<file path="src/rtl/branch_resolver.sv">
`default_nettype none
// ============================================================================
// Module      : branch_resolver
// Description : Resolution-side partner of the 2-bit BEQ predictor. Queues
//               IF-stage predictions in order, checks each one against the
//               actual outcome in EX/MEM, and raises a one-cycle flush plus
//               PC redirect on a mispredict. Also drives predictor training
//               strobes and saturating branch/mispredict statistics.
// Revision    : 1.0 - initial release
// ============================================================================
module branch_resolver #(
  parameter int PC_W  = 32,
  parameter int DEPTH = 4,
  parameter int CNT_W = 16
) (
  input  logic             clk,
  input  logic             rst,
  input  logic             if_beq,
  input  logic             take_status,
  input  logic [PC_W-1:0]  if_pc,
  input  logic             stall,
  input  logic             ex_mem_if_beq,
  input  logic             taken,
  input  logic [PC_W-1:0]  ex_mem_target,
  output logic             flush,
  output logic             redirect_valid,
  output logic [PC_W-1:0]  redirect_pc,
  output logic             train_valid,
  output logic             train_taken,
  output logic             q_empty,
  output logic             q_full,
  output logic             err_underflow,
  output logic             err_overflow,
  output logic [CNT_W-1:0] branch_count,
  output logic [CNT_W-1:0] mispredict_count
);

  localparam int AW = $clog2(DEPTH);
  localparam logic [AW:0]      c_depth   = (AW+1)'(DEPTH);
  localparam logic [CNT_W-1:0] c_cnt_max = '1;
  localparam logic [PC_W-1:0]  c_pc_step = PC_W'(4);

  typedef enum logic [0:0] {
    RUN     = 1'b0,
    RECOVER = 1'b1
  } state_t;

  state_t r_state;

  // Prediction queue: each entry is {predicted taken, fallthrough PC}
  logic            r_q_pred [DEPTH];
  logic [PC_W-1:0] r_q_pc   [DEPTH];
  logic [AW-1:0]   r_wr_ptr;
  logic [AW-1:0]   r_rd_ptr;
  logic [AW:0]     r_count;

  logic             r_flush;
  logic             r_redirect_valid;
  logic [PC_W-1:0]  r_redirect_pc;
  logic             r_train_valid;
  logic             r_train_taken;
  logic             r_err_underflow;
  logic             r_err_overflow;
  logic [CNT_W-1:0] r_branch_count;
  logic [CNT_W-1:0] r_mispredict_count;

  logic            w_empty;
  logic            w_full;
  logic            w_head_pred;
  logic [PC_W-1:0] w_head_fall;
  logic            w_resolve;
  logic            w_pop;
  logic            w_mispredict;
  logic            w_push;
  logic            w_push_ok;

  assign w_empty     = (r_count == '0);
  assign w_full      = (r_count == c_depth);
  assign w_head_pred = r_q_pred[r_rd_ptr];
  assign w_head_fall = r_q_pc[r_rd_ptr];

  // A resolution arriving during the recovery cycle belongs to the wrong path
  assign w_resolve    = ex_mem_if_beq & ~r_flush;
  assign w_pop        = w_resolve & ~w_empty;
  assign w_mispredict = w_pop & (w_head_pred != taken);
  assign w_push       = if_beq & ~stall & ~r_flush & ~w_mispredict;
  // A push into a full queue only succeeds if the head leaves this same cycle
  assign w_push_ok    = w_push & (~w_full | w_pop);

  // Queue payload storage; contents are only meaningful below r_count
  always_ff @(posedge clk) begin
    if (w_push_ok) begin
      r_q_pred[r_wr_ptr] <= take_status;
      r_q_pc[r_wr_ptr]   <= if_pc + c_pc_step;
    end
  end

  // Queue pointers and occupancy; a mispredict discards every younger entry
  always_ff @(posedge clk or negedge rst) begin
    if (!rst) begin
      r_wr_ptr <= '0;
      r_rd_ptr <= '0;
      r_count  <= '0;
    end else if (w_mispredict) begin
      r_wr_ptr <= '0;
      r_rd_ptr <= '0;
      r_count  <= '0;
    end else begin
      if (w_push_ok) r_wr_ptr <= r_wr_ptr + 1'b1;
      if (w_pop)     r_rd_ptr <= r_rd_ptr + 1'b1;
      case ({w_push_ok, w_pop})
        2'b10:   r_count <= r_count + 1'b1;
        2'b01:   r_count <= r_count - 1'b1;
        default: r_count <= r_count;
      endcase
    end
  end

  // Recovery FSM with registered flush/redirect outputs
  always_ff @(posedge clk or negedge rst) begin
    if (!rst) begin
      r_state          <= RUN;
      r_flush          <= 1'b0;
      r_redirect_valid <= 1'b0;
      r_redirect_pc    <= '0;
    end else begin
      case (r_state)
        RUN: begin
          if (w_mispredict) begin
            r_state          <= RECOVER;
            r_flush          <= 1'b1;
            r_redirect_valid <= 1'b1;
            r_redirect_pc    <= taken ? ex_mem_target : w_head_fall;
          end
        end
        RECOVER: begin
          r_state          <= RUN;
          r_flush          <= 1'b0;
          r_redirect_valid <= 1'b0;
        end
        default: begin
          r_state          <= RUN;
          r_flush          <= 1'b0;
          r_redirect_valid <= 1'b0;
        end
      endcase
    end
  end

  // Training strobes, sticky error flags and saturating statistics
  always_ff @(posedge clk or negedge rst) begin
    if (!rst) begin
      r_train_valid      <= 1'b0;
      r_train_taken      <= 1'b0;
      r_err_underflow    <= 1'b0;
      r_err_overflow     <= 1'b0;
      r_branch_count     <= '0;
      r_mispredict_count <= '0;
    end else begin
      r_train_valid <= ex_mem_if_beq;
      r_train_taken <= taken;
      if (w_resolve & w_empty)             r_err_underflow <= 1'b1;
      if (w_push & w_full & ~w_pop)        r_err_overflow  <= 1'b1;
      if (w_pop && r_branch_count != c_cnt_max)
        r_branch_count <= r_branch_count + 1'b1;
      if (w_mispredict && r_mispredict_count != c_cnt_max)
        r_mispredict_count <= r_mispredict_count + 1'b1;
    end
  end

  assign flush            = r_flush;
  assign redirect_valid   = r_redirect_valid;
  assign redirect_pc      = r_redirect_pc;
  assign train_valid      = r_train_valid;
  assign train_taken      = r_train_taken;
  assign q_empty          = w_empty;
  assign q_full           = w_full;
  assign err_underflow    = r_err_underflow;
  assign err_overflow     = r_err_overflow;
  assign branch_count     = r_branch_count;
  assign mispredict_count = r_mispredict_count;

endmodule
`default_nettype wire
</file>
<file path="config.mk">
export PLATFORM = ihp-sg13g2
export DESIGN_NAME = branch_resolver
export DESIGN_NICKNAME = d
export VERILOG_FILES = /design/src/rtl/branch_resolver.sv
export SDC_FILE = /design/constraint.sdc
export NUM_CORES = 1
export LEC_CHECK = 0
export CAP_MARGIN = 20
export CORE_MARGIN = 30
export CORE_UTILIZATION = 48
export CTS_BUF_LIST = sg13g2_buf_8
export DETAILED_ROUTE_END_ITERATION = 10
export DONT_BUFFER_PORTS = 1
export PLACE_DENSITY = 0.66
export SLEW_MARGIN = 20
export SYNTH_ARGS = -nofsm -noshare
export SYNTH_HDL_FRONTEND = slang
export SYNTH_SLANG_ARGS = --single-unit
</file>
<file path="constraint.sdc">
create_clock -name clk -period 2.55 [get_ports clk]
set_input_delay 0.255 -clock clk [delete_from_list [all_inputs] [get_ports clk]]
set_output_delay 0.255 -clock clk [all_outputs]
set_load 0.02 [all_outputs]
</file>
* After elaboration in Yosys (flattened, before gate mapping)
Memories as Yosys holds them, arrays and structs flattened. Cells that the tools add are included.
Word-level totals: bits in registers 77, latch bits 0, RAM bits 132, ROM bits 0, input bits 71, output and inout port bits 72, logic and storage cells 66, memories kept 2
Cells by class: add/sub/neg operators 7, multiply operators 0, div/mod/pow operators 0, order comparisons 0, eq/ne operators 7, shift-type cells 0, multiplexer cells 13, bitwise logic cells 18, reductions and logical operators 7
Memory list:
- r_q_pc | words 4, width 32, rd ports 1, clocked after Yosys merged registers in 0, wr ports 1, RTL line 52 | logic [PC_W-1:0] r_q_pc [DEPTH];
- r_q_pred | words 4, width 1, rd ports 1, clocked after Yosys merged registers in 0, wr ports 1, RTL line 51 | logic r_q_pred [DEPTH];
Operators by type and width (number):
- $add A16 B1 Y16 const B | 2
- $add A32 B3 Y32 const B | 1
- $mux W32 | 1
- $ne A16 B16 Y1 const B | 2
- $and A1 B1 Y1 | 10
- $mux W2 | 4
- $not A1 Y1 | 7
- $pmux W3 S2 | 1
- $add A2 B1 Y2 const B | 2
- $mux W1 | 4
- $pmux W1 S2 | 2
- $reduce_bool A2 Y1 | 2
- $add A3 B1 Y3 const B | 1
- $eq A3 B3 Y1 const B | 1
- $logic_not A3 Y1 | 1
- $mux W3 | 1
- $reduce_bool A3 Y1 | 1
- $sub A3 B1 Y3 const B | 1
- $eq A2 B1 Y1 const B | 1
- $eq A2 B2 Y1 const B | 1
- $logic_and A1 B1 Y1 | 2
- $ne A2 B2 Y1 const B | 1
- $reduce_and A2 Y1 | 1
- $ne A1 B1 Y1 | 1
- $or A1 B1 Y1 | 1

* Depth between registers and ports, before layout
Gate-level depths: netlist of the first run.
depth after elaboration 10, gate-level depth with buffers 9, mapped depth without buffers 5

* Worst setup path after synthesis of the first run
Ideal clock, no wire load.
kind register -> register, from register r_count[0], to memory r_q_pc[0][15], setup time 0.123 ns, data arrival time 1.374 ns, required time 2.427 ns, setup slack 1.053 ns, stages on the path, launching flop included 10, path buffers 4, period minus slack after synthesis 1.497 ns, cells stage by stage dfrbpq_1 buf_4 nor3_1 nand2b_1 nor2_1 buf_4 nor4_2 buf_8 buf_16 mux2_1
On the way: word-level cells in the longest chain between the ends 9, elaborated cells on any way between the ends 12, those cells by class eq/ne: 1; mux: 2; bitwise: 8; reduce/logical: 1
RTL lines:
- start: declaration | RTL line 55 | logic [AW:0] r_count;
- start signal: assignment | RTL line 112 | 2'b10: r_count <= r_count + 1'b1;
- start signal: assignment | RTL line 113 | 2'b01: r_count <= r_count - 1'b1;
- start signal: assignment | RTL line 114 | default: r_count <= r_count;
- $logic_not A3 Y1 * | RTL line 77 | assign w_empty = (r_count == '0);
- named net q_empty | RTL line 30 | output logic q_empty,
- $not A1 Y1 * | RTL line 84 | assign w_pop = w_resolve & ~w_empty;
- $and A1 B1 Y1 * | RTL line 84
- $and A1 B1 Y1 | RTL line 85 | assign w_mispredict = w_pop & (w_head_pred != taken);
- $not A1 Y1 | RTL line 86 | assign w_push = if_beq & ~stall & ~r_flush & ~w_mispredict;
- $and A1 B1 Y1 | RTL line 86
- $and A1 B1 Y1 * | RTL line 88 | assign w_push_ok = w_push & (~w_full | w_pop);
- $mux W1 * | RTL line 92 | if (w_push_ok) begin
- $mux W1 (not written as such) * | RTL line 94 | r_q_pc[r_wr_ptr] <= if_pc + c_pc_step;
- end: declaration | RTL line 52
The timed path passes the listed nets; every way through them passes the cells marked *.

* Worst setup path in the final report of the first run
from register r_rd_ptr[0], to register r_redirect_pc[18], in the netlist redirect_pc[18]
On the way: word-level cells in the longest chain between the ends 4, elaborated cells on any way between the ends 6, those cells by class eq/ne: 1; mux: 1; bitwise: 1; reduce/logical: 1; memory: 2
RTL lines:
- start: declaration | RTL line 54 | logic [AW-1:0] r_rd_ptr;
- start signal: assignment | RTL line 110 | if (w_pop) r_rd_ptr <= r_rd_ptr + 1'b1;
- $mem_v2 Z4 W1
- $ne A1 B1 Y1 | RTL line 85
- $and A1 B1 Y1 | RTL line 85
- $reduce_and A2 Y1 (no source line)
- end signal: assignment | RTL line 133 | r_redirect_pc <= taken ? ex_mem_target : w_head_fall;
- end: declaration | RTL line 59 | logic [PC_W-1:0] r_redirect_pc;
Several ways; a longest one is shown, not always the timed one. A chain may end at the register's enable or synchronous reset.

==> results of run 1 <==
[final timing paths]
| check | startpoint | endpoint | slack [ps] | depth (start not counted) |
|---|---|---|---|---|
| max in group asynchronous | rst | mispredict_count[0] | 2390 | 0 |
| worst max register to register | r_rd_ptr[0] | redirect_pc[18] | 650 | 7 |
| min in group clk | if_pc[0] | r_q_pc[2][0] | 110 | 1 |
| worst min register to register | r_state | redirect_valid | 250 | 1 |
| worst max-delay path | r_rd_ptr[0] | redirect_pc[18] | 650 | 7 |
| worst min-delay path | rst | redirect_pc[19] | 90 | 0 |
[power by group]
group | internal [mW] | switching (mW)
Clock | 0.962 | 0.801
Combinational | 1.53 | 0.889
Sequential | 6.38 | 0.799
[cell usage in the layout, fill, tap and decap left out, drive strengths merged, types with 11 or more instances in the layout]
master / Yosys / layout
and2: 11 / 11
nand3: 29 / 29
a21oi: 70 / 70
nand4: 18 / 18
nand2: 24 / 24
buf: 52 / 85
tiehi: 1 / 132
xnor2: 51 / 51
mux4: 33 / 33
mux2: 134 / 134
nor2: 47 / 47
nor4: 13 / 13
inv: 9 / 11
dfrbpq: 209 / 209
nor2b: 35 / 35
xor2: 11 / 11
[critical path: cells and delay by family, from the launching register on]
kind | cells | cell delay [ps]
flip-flops | 1 | 240
AND/OR/NAND/NOR | 1 | 80
multiplexers | 1 | 310
AO/OA/AOI/OAI | 2 | 140
buffers and inverters | 3 | 1000
[state kept, by name, summed over array words and instances (netlist names), 2 cells and up]
signal,cells
branch_count,16
mispredict_count,16
r_count,3
r_q_pc,128
r_q_pred,4
r_rd_ptr,2
r_wr_ptr,2
redirect_pc,32
[logic make-up after synthesis]
family | Yosys count | share of synthesized area [%]
DFF | 209 | 56.08
and+or+nand+nor | 202 | 10.22
muxes | 167 | 20.20
AOI/OAI and AO/OA | 79 | 4.104
xor gates and xnor gates | 62 | 4.929
buffers and inverters | 61 | 4.423
other | 1 | 0.03975
[through the flow]
stage	area (sq um)	total power, mW	worst slack [ps]	hold WS [ps]
floorplan	19210	9.101	1053	232.0
global placement	18900	9.627	629.5	235.0
detailed placement	18900	9.675	629.9	241.9
CTS	19720	11.46	626.9	26.91
global route	19730	11.89	473.5	77.28
finish	19730	11.37	648.9	92.14
[area by class of cell]
type	count	area (sq um)
Fill cell	1979	17740
Inverter	9	48.99
Tie cell	132	958.0
Clock inverter	2	23.59
Sequential cell	209	10240
Clock buffer	33	778.4
Timing Repair Buffer	54	482.6
Multi-Input combinational cell	510	7203
[repair_timing]
item / CTS / global route
hold buffers: 1 / 1
resized for setup: 0 / 0
setup endpoints to repair: 0 / 0
hold endpoints to repair: 1 / 1
[routing by layer]
metal	vias to the layer above	track usage [%]	wire (um)
Metal5	-	0	0
Metal4	0	0.1257	199
Metal3	18	11.95	16410
Metal2	2732	15.22	16720
Metal1	3181	-	-
==> run_results.csv, run 1 <==
group,metric,value,unit
sta,slew_headroom,77.24,%
cts,insertion_delay,270,ps
grt,grt_max_degree,78,
sta,hold_viol,0,
sta,setup-tns-final,0,ps
cts,cts_tree,"built",
sta,tightest_slew,570.8,ps
power_and_ir_drop,pwr_density_cell,576.0,mW/mm^2
detailed_routing,drcViolationCount,0,
logic_synthesis,syn_area,0.01826,sq mm
worst_setup_path,worstPathRequired,2700,ps
sta,rsz0062_at_grt,"no",
logic_synthesis,synth.area.top_cells,"dfrbpq_1 (56%), mux2_1 (13%), mux4_1 (6.9%)",
final_layout,final_net_count,1019,
final_layout,stdcell_count,949,
floorplanning,ioPinCount,143,
cts,clock_sinks,209,
floorplanning,start_util,48.71,%
logic_synthesis,postSynthAreaPerCell,23.38,sq um
run,cap_viol_max_count,0,
logic_synthesis,synth_top_area_share,56.08,%
worst_setup_path,cp_max_fo,8,
cts,cts-htree-levels,2,
grt,first_global_vias,6602,
final_layout,syn_to_final_growth,8.090,%
floorplanning,die-area,0.06504,sq mm
logic_synthesis,synth_ff_type,"dfrbpq_1",
detailed_routing,vias_per_cell,6.250,
cts,clockBufferDepth,3,
worst_setup_path,worstPathCellList,"buf_1 > buf_1 > buf_1 > mux4_1 > nor2b_1 > a21oi_1 > a21oi_1",
sta,skew,6.110,ps
final_layout,diodes,0,
place,gp_congestion,0.5468,
cts,path_clk_slew,30,ps
floorplanning,num_rows,51,
logic_synthesis,netlist_top_cells_count,"dfrbpq_1 (209), mux2_1 (134), a21oi_1 (69)",
logic_synthesis,synth_largest_area_cell,"dfrbpq_1",
worst_setup_path,critPathLaunchType,"register",
final_layout,drive_above_1_share,5.796,%
sta,setup_viol,0,
power_and_ir_drop,peakVddDrop,5356,uV
logic_synthesis,yosysWarningCount,1,
worst_setup_path,crit_arrival,2050,ps
cts,cts_root_buffer,"buf_8",
grt,grt-ovfl-total,0,
worst_hold_path,hp-class,"input pin to async pin",
sta,min_period,1901,ps
detailed_routing,dr.pass1.iters,4,
floorplanning,die_x,255.0,um
sta,max_freq,526.0,MHz
worst_setup_path,path_class,"register to register",
cts,cts_setup_buffers,0,
sta,post-route-period-util,74.55,%
detailed_routing,wl_per_cell,35.13,um
grt,grt_antenna_before_repair,0,
worst_setup_path,cp_common_cell,"buf_1",
detailed_routing,wl,33.34,mm
logic_synthesis,seq_area_frac_synth,56.08,%
place,hpwl,25.17,mm
power_and_ir_drop,p_leak,1221,nW
sta,drv_slew,0,
worst_setup_path,cp_slowest_cell,"buf_1",
final_layout,fin_util,52.66,%
cts,cts_buffers,32,
detailed_routing,drtIter0Drc,231,
grt,grt_pass1_wl,50.07,mm
floorplanning,die_h,255.0,um
floorplanning,tapCellCount,0,
run_status,status,"finished clean",
place,portBuffers,0,
grt,grt_usage,6.748,%
logic_synthesis,synth_cell_type_count,34,
logic_synthesis,yosysMostFrequentCell,"dfrbpq_1",
place,dp.cells,912,
logic_synthesis,synth-seq-cells,209,
detailed_routing,final_antenna_net_count,0,
worst_setup_path,cp-end-kind,"register",
worst_setup_path,slowest_delay,410,ps
detailed_routing,route.vias.total,5931,
floorplanning,core_area,0.03748,sq mm
sta,drv_fanout,0,
logic_synthesis,synthCells,781,
Note: power is estimated with default switching activity, not from simulation.
==> run 2, diff against run 1 <==
Settings changed: PLACE_DENSITY 0.66 to 0.68.
Clock period 2.55 ns to 1.73 ns, I/O delays scaled along.
==> run_results.csv, run 2 (synthesized netlist as in run 1, its figures left out) <==
group,metric,value,unit
run_status,status,"finished clean",
worst_setup_path,ff2ff_path_depth,7,
worst_setup_path,critPathLaunchType,"register",
grt,grt_usage,6.713,%
power_and_ir_drop,power.share.clock,15.4,%
final_layout,drive_above_1_share,7.239,%
power_and_ir_drop,p_sw_share,21.84,%
cts,clock_sinks,209,
floorplanning,die_h,255.0,um
place,gp_congestion,0.5519,
floorplanning,tapCellCount,0,
worst_setup_path,crit_arrival,1720,ps
sta,rsz0062_at_grt,"no",
worst_setup_path,rr_startpoint,"redirect_valid",
detailed_routing,drcViolationCount,0,
final_layout,final_cell_mix,"dfrbpq_1 (209), mux2_1 (134), tiehi (132)",
power_and_ir_drop,p_switching,3.683,mW
place,hpwl,25.48,mm
cts,cts_setup_buffers,0,
power_and_ir_drop,peakVddDrop,9207,uV
floorplanning,die-area,0.06504,sq mm
final_layout,syn_to_final_growth,9.919,%
floorplanning,core_area,0.03748,sq mm
sta,hold_viol,0,
cts,insertion_delay,270,ps
sta,setup_viol,0,
worst_setup_path,cp-end-kind,"register",
sta,max_freq,633.6,MHz
detailed_routing,wl,33.41,mm
grt,grt_antenna_before_repair,0,
worst_setup_path,path_class,"register to register",
place,portBuffers,0,
cts,clockBufferDepth,3,
sta,hold_slack,12.09,ps
final_layout,final_common_cell,"dfrbpq_1",
floorplanning,ioPinCount,143,
sta,post-route-period-util,91.23,%
worst_setup_path,cp_max_fo,8,
power_and_ir_drop,power_frac_comb,21.7,%
grt,grt-ovfl-total,0,
worst_setup_path,crit_end,"r_q_pc[2][3]",
sta,drv_fanout,0,
sta,tightest_slew,448.7,ps
cts,path_clk_slew,30,ps
grt,first_global_vias,6592,
detailed_routing,dr.pass1.iters,4,
final_layout,largest_register_ffs,128,
final_layout,final_net_count,1037,
final_layout,diodes,0,
power_and_ir_drop,power.internal,13.18,mW
sta,setup-tns-final,0,ps
sta,skew,8.194,ps
cts,cts-htree-levels,2,
detailed_routing,final_antenna_net_count,0,
worst_setup_path,critPathLaunch,"redirect_valid",
power_and_ir_drop,power_frac_seq,62.8,%
cts,cts_root_buffer,"buf_8",
worst_hold_path,hp-class,"input pin to async pin",
grt,grt_pass1_wl,50.17,mm
worst_setup_path,r2r_slack,150,ps
worst_setup_path,timing.rr.end,"r_q_pc[2][3]",
final_layout,fill_cells,1936,
floorplanning,start_util,48.71,%
run,cap_viol_max_count,0,
detailed_routing,wl_per_cell,34.55,um
power_and_ir_drop,p_leak,1216,nW
grt,grt_max_degree,78,
sta,slew_headroom,82.11,%
power_and_ir_drop,pwr_density_cell,840.5,mW/mm^2
floorplanning,die_x,255.0,um
sta,drv_slew,0,
worst_setup_path,worstPathRequired,1870,ps
sta,min_period,1578,ps
cts,cts_tree,"built",
detailed_routing,route.vias.total,5906,
cts,cts_buffers,32,
final_layout,regMostFlops,"r_q_pc",
floorplanning,num_rows,51,
detailed_routing,drtIter0Drc,230,
detailed_routing,vias_per_cell,6.108,
==> run 2: cell types whose count changed in the layout (fill, tap and decap cells not counted), sizes merged <==
cell,delta
buf,+18
==> run 2: what timing repair did <==
item | 4_1_cts | 5_1_grt
hold endpoints to repair | 2 | 0
endpoints found under the setup margin | 0 | 3
hold buffers | 2 | 0
gates resized for setup | 0 | 1
==> run 2: metrics by stage <==
stage	instance area, sq um	utilization (%)	setup slack [ps]	cells	total power [mW]
after global placement	19230	51.30	115.0	930	14.30
after CTS	20060	53.53	116.3	967	17.00
final	20070	53.55	151.7	967	16.87
after global routing	20070	53.55	33.43	967	17.63
after floorplan	19210	-	233.1	912	13.42
after detailed placement	19230	51.30	114.3	930	14.38
==> run 2: how the worst min path moves through the flow <==
| stage | startpoint | end |
|---|---|---|
| 2_1_floorplan | taken | train_taken |
| 3_3_place_gp | ex_mem_if_beq | train_valid |
| 3_5_place_dp | ex_mem_if_beq | train_valid |
| 4_1_cts | if_pc[0] | r_q_pc[1][0] |
| 5_1_grt | rst | branch_count[13] |
| 6_report | rst | branch_count[13] |
==> run 2: power groups by stage <==
stage	Sequential, mW	Combinational, mW	Clock (mW)
finish	10.6	3.67	2.60
global route	10.8	4.01	2.81
CTS	10.6	3.70	2.65
detailed placement	10.7	3.67	0
global placement	10.7	3.61	0
floorplan	10.3	3.15	0
==> run 2: worst max-delay path: stages (launching register included) <==
cell      delay (ps)
dfrbpq_1         240
nand2b_1         160
nand3_1          110
nand2_1          170
nor4_1           280
buf_4            220
buf_8            110
mux2_1           160
==> run 2: area by class of cell <==
type                       count  area (sq um)  share of cell area (%)
clock buffer                  33         778.4                   3.879
inverter                       9         48.99                  0.2441
timing repair buffer          72         809.2                   4.033
multi-input combinational    510          7210                   35.93
sequential                   209         10240                   51.02
clock inverter                 2         23.59                  0.1175
tie                          132         958.0                   4.774
==> run 2: metal layers <==
metal	GRT usage [%]	routed length, um	vias to the layer above	share of wire (%)
Metal4	0	55	0	0.16
Metal2	15.22	17010	2663	51
Metal5	0	0	-	0
Metal3	11.92	16350	18	49
Metal1	-	-	3225	-
==> run 3, diff against run 2 <==
Settings changed: CELL_PAD_IN_SITES_DETAIL_PLACEMENT set to 2, CELL_PAD_IN_SITES_GLOBAL_PLACEMENT set to 2, CORE_UTILIZATION 48 to 42, PLACE_DENSITY 0.68 to unset, PLACE_DENSITY_LB_ADDON set to 0.1.
==> run_results.csv, run 3 (synthesized netlist as in run 1, its figures left out) <==
group,metric,value,unit
sta,max_freq,627.3,MHz
worst_setup_path,worstPathRequired,1880,ps
sta,min_period,1594,ps
worst_hold_path,hp-class,"input pin to async pin",
worst_setup_path,ff2ff_path_depth,5,
worst_setup_path,crit_cells,5,
place,hpwl,29.79,mm
final_layout,syn_to_final_growth,9.044,%
detailed_routing,drtIter0Drc,169,
detailed_routing,wl_per_cell,40.12,um
power_and_ir_drop,peakVddDrop,14430,uV
sta,hold_slack,3.905,ps
place,portBuffers,0,
detailed_routing,drcViolationCount,0,
worst_setup_path,critPathLaunchType,"register",
worst_setup_path,r2r_slack,140,ps
cts,cts_setup_buffers,0,
floorplanning,core_area,0.04321,sq mm
place,dp.cells,925,
power_and_ir_drop,power,16.97,mW
grt,grt_usage,6.908,%
cts,cts-htree-levels,2,
final_layout,largest_register_ffs,128,
floorplanning,die-area,0.07209,sq mm
worst_setup_path,worstPathCellList,"and2_1 > nand4_1 > nor4_1 > nand3_1 > xnor2_1",
detailed_routing,final_antenna_net_count,0,
final_layout,drive_above_1_share,7.165,%
sta,drv_fanout,0,
sta,slew_headroom,79.88,%
run_status,status,"finished clean",
run,cap_viol_max_count,0,
sta,post-route-period-util,92.14,%
worst_setup_path,path_class,"register to register",
final_layout,fill_cells,2572,
final_layout,register_area,0.01024,sq mm
cts,cts_tree,"built",
worst_setup_path,slowest_delay,480,ps
sta,rsz0062_at_grt,"no",
worst_setup_path,crit_buf_inv,0,
power_and_ir_drop,p_switching,3.871,mW
power_and_ir_drop,power_frac_seq,62.8,%
detailed_routing,route.vias.total,6187,
final_layout,stdcell_count,963,
final_layout,diodes,0,
sta,setup-tns-final,0,ps
cts,clockBufferDepth,3,
worst_setup_path,cp-end-kind,"register",
power_and_ir_drop,power.internal,13.09,mW
floorplanning,die_h,268.5,um
sta,hold_viol,0,
sta,setup_viol,0,
place,gp_congestion,0.5459,
final_layout,final_cell_mix,"dfrbpq_1 (209), mux2_1 (134), tiehi (132)",
grt,first_global_vias,6998,
final_layout,final_common_cell,"dfrbpq_1",
cts,cts_root_buffer,"buf_8",
floorplanning,die_x,268.5,um
final_layout,final_net_count,1033,
worst_setup_path,crit_family,"simple AND/OR/NAND/NOR gates",
detailed_routing,wl,38.64,mm
cts,path_clk_slew,30,ps
floorplanning,num_rows,55,
cts,cts_buffers,32,
worst_setup_path,cp_max_fo,5,
grt,grt_pass1_wl,57.14,mm
sta,drv_slew,0,
power_and_ir_drop,pwr_density_cell,852.2,mW/mm^2
worst_setup_path,cp_slowest_cell,"nor4_1",
detailed_routing,vias_per_cell,6.425,
power_and_ir_drop,power.share.clock,15.6,%
final_layout,regMostFlops,"r_q_pc",
floorplanning,tapCellCount,0,
floorplanning,start_util,42.25,%
detailed_routing,dr.pass1.iters,6,
grt,grt_max_degree,78,
power_and_ir_drop,p_leak,1552,nW
power_and_ir_drop,power_frac_comb,21.6,%
final_layout,multi_input_area,0.007218,sq mm
power_and_ir_drop,p_sw_share,22.82,%
grt,grt_antenna_before_repair,0,
sta,tightest_slew,504.5,ps
sta,worst_slack,135.9,ps
grt,grt-ovfl-total,0,
cts,insertion_delay,270,ps
cts,clock_sinks,209,
floorplanning,ioPinCount,143,
sta,skew,6.614,ps
place,dp_slack,91.77,ps
worst_setup_path,crit_arrival,1740,ps
## run 3: changes by cell type in the layout (fill, tap and decap cells not counted), moves of 2 or more
cell	before	now
buf_2	13	18
buf_1	43	41
buf_16	2	0
buf_4	3	1
buf_8	42	38
## run 3: cell type report
| class | instances | area share [%] |
|---|---|---|
| multi-input combinational | 510 | 36.26 |
| tie | 132 | 4.812 |
| inverter | 9 | 0.2461 |
| clock buffer | 33 | 3.910 |
| clock inverter | 2 | 0.1185 |
| sequential | 209 | 51.43 |
| timing repair buffer | 68 | 3.226 |
## run 3: final timing paths
| check | start | to |
|---|---|---|
| setup / recovery | mispredict_count[0] | mispredict_count[7] |
| hold / removal | rst | redirect_pc[24] |
| setup reg to reg | mispredict_count[0] | mispredict_count[7] |
| hold reg to reg | r_state | redirect_valid |
| max in group asynchronous | rst | redirect_pc[16] |
| min in group clk | if_pc[1] | r_q_pc[1][1] |
## run 3: power by group through the flow
stage	combinational [mW]	clock [mW]	sequential, mW
after detailed placement	3.68	0	10.8
after floorplan	3.15	0	10.3
after global routing	4.02	2.85	10.9
final	3.67	2.64	10.6
after global placement	3.56	0	10.7
after CTS	3.72	2.69	10.7
## run 3: metal layers
metal	up-vias	GRT usage [%]	wire, um
Metal1	3223	-	-
Metal2	2936	17.02	21180
Metal3	28	11.20	17320
Metal4	0	0	134
Metal5	-	0	0
## run 3: repair_timing
| item | 4_1_cts | 5_1_grt |
|---|---|---|
| hold endpoints to repair | 2 | 1 |
| hold buffers | 2 | 1 |
| gates resized for setup | 0 | 3 |
| endpoints found under the setup margin | 0 | 32 |
## run 3: through the flow
step,instance area [sq um],utilization [%]
floorplan,19210,-
global placement,19040,44.07
detailed placement,19040,44.07
CTS,19880,46.00
global route,19910,46.07
finish,19910,46.07
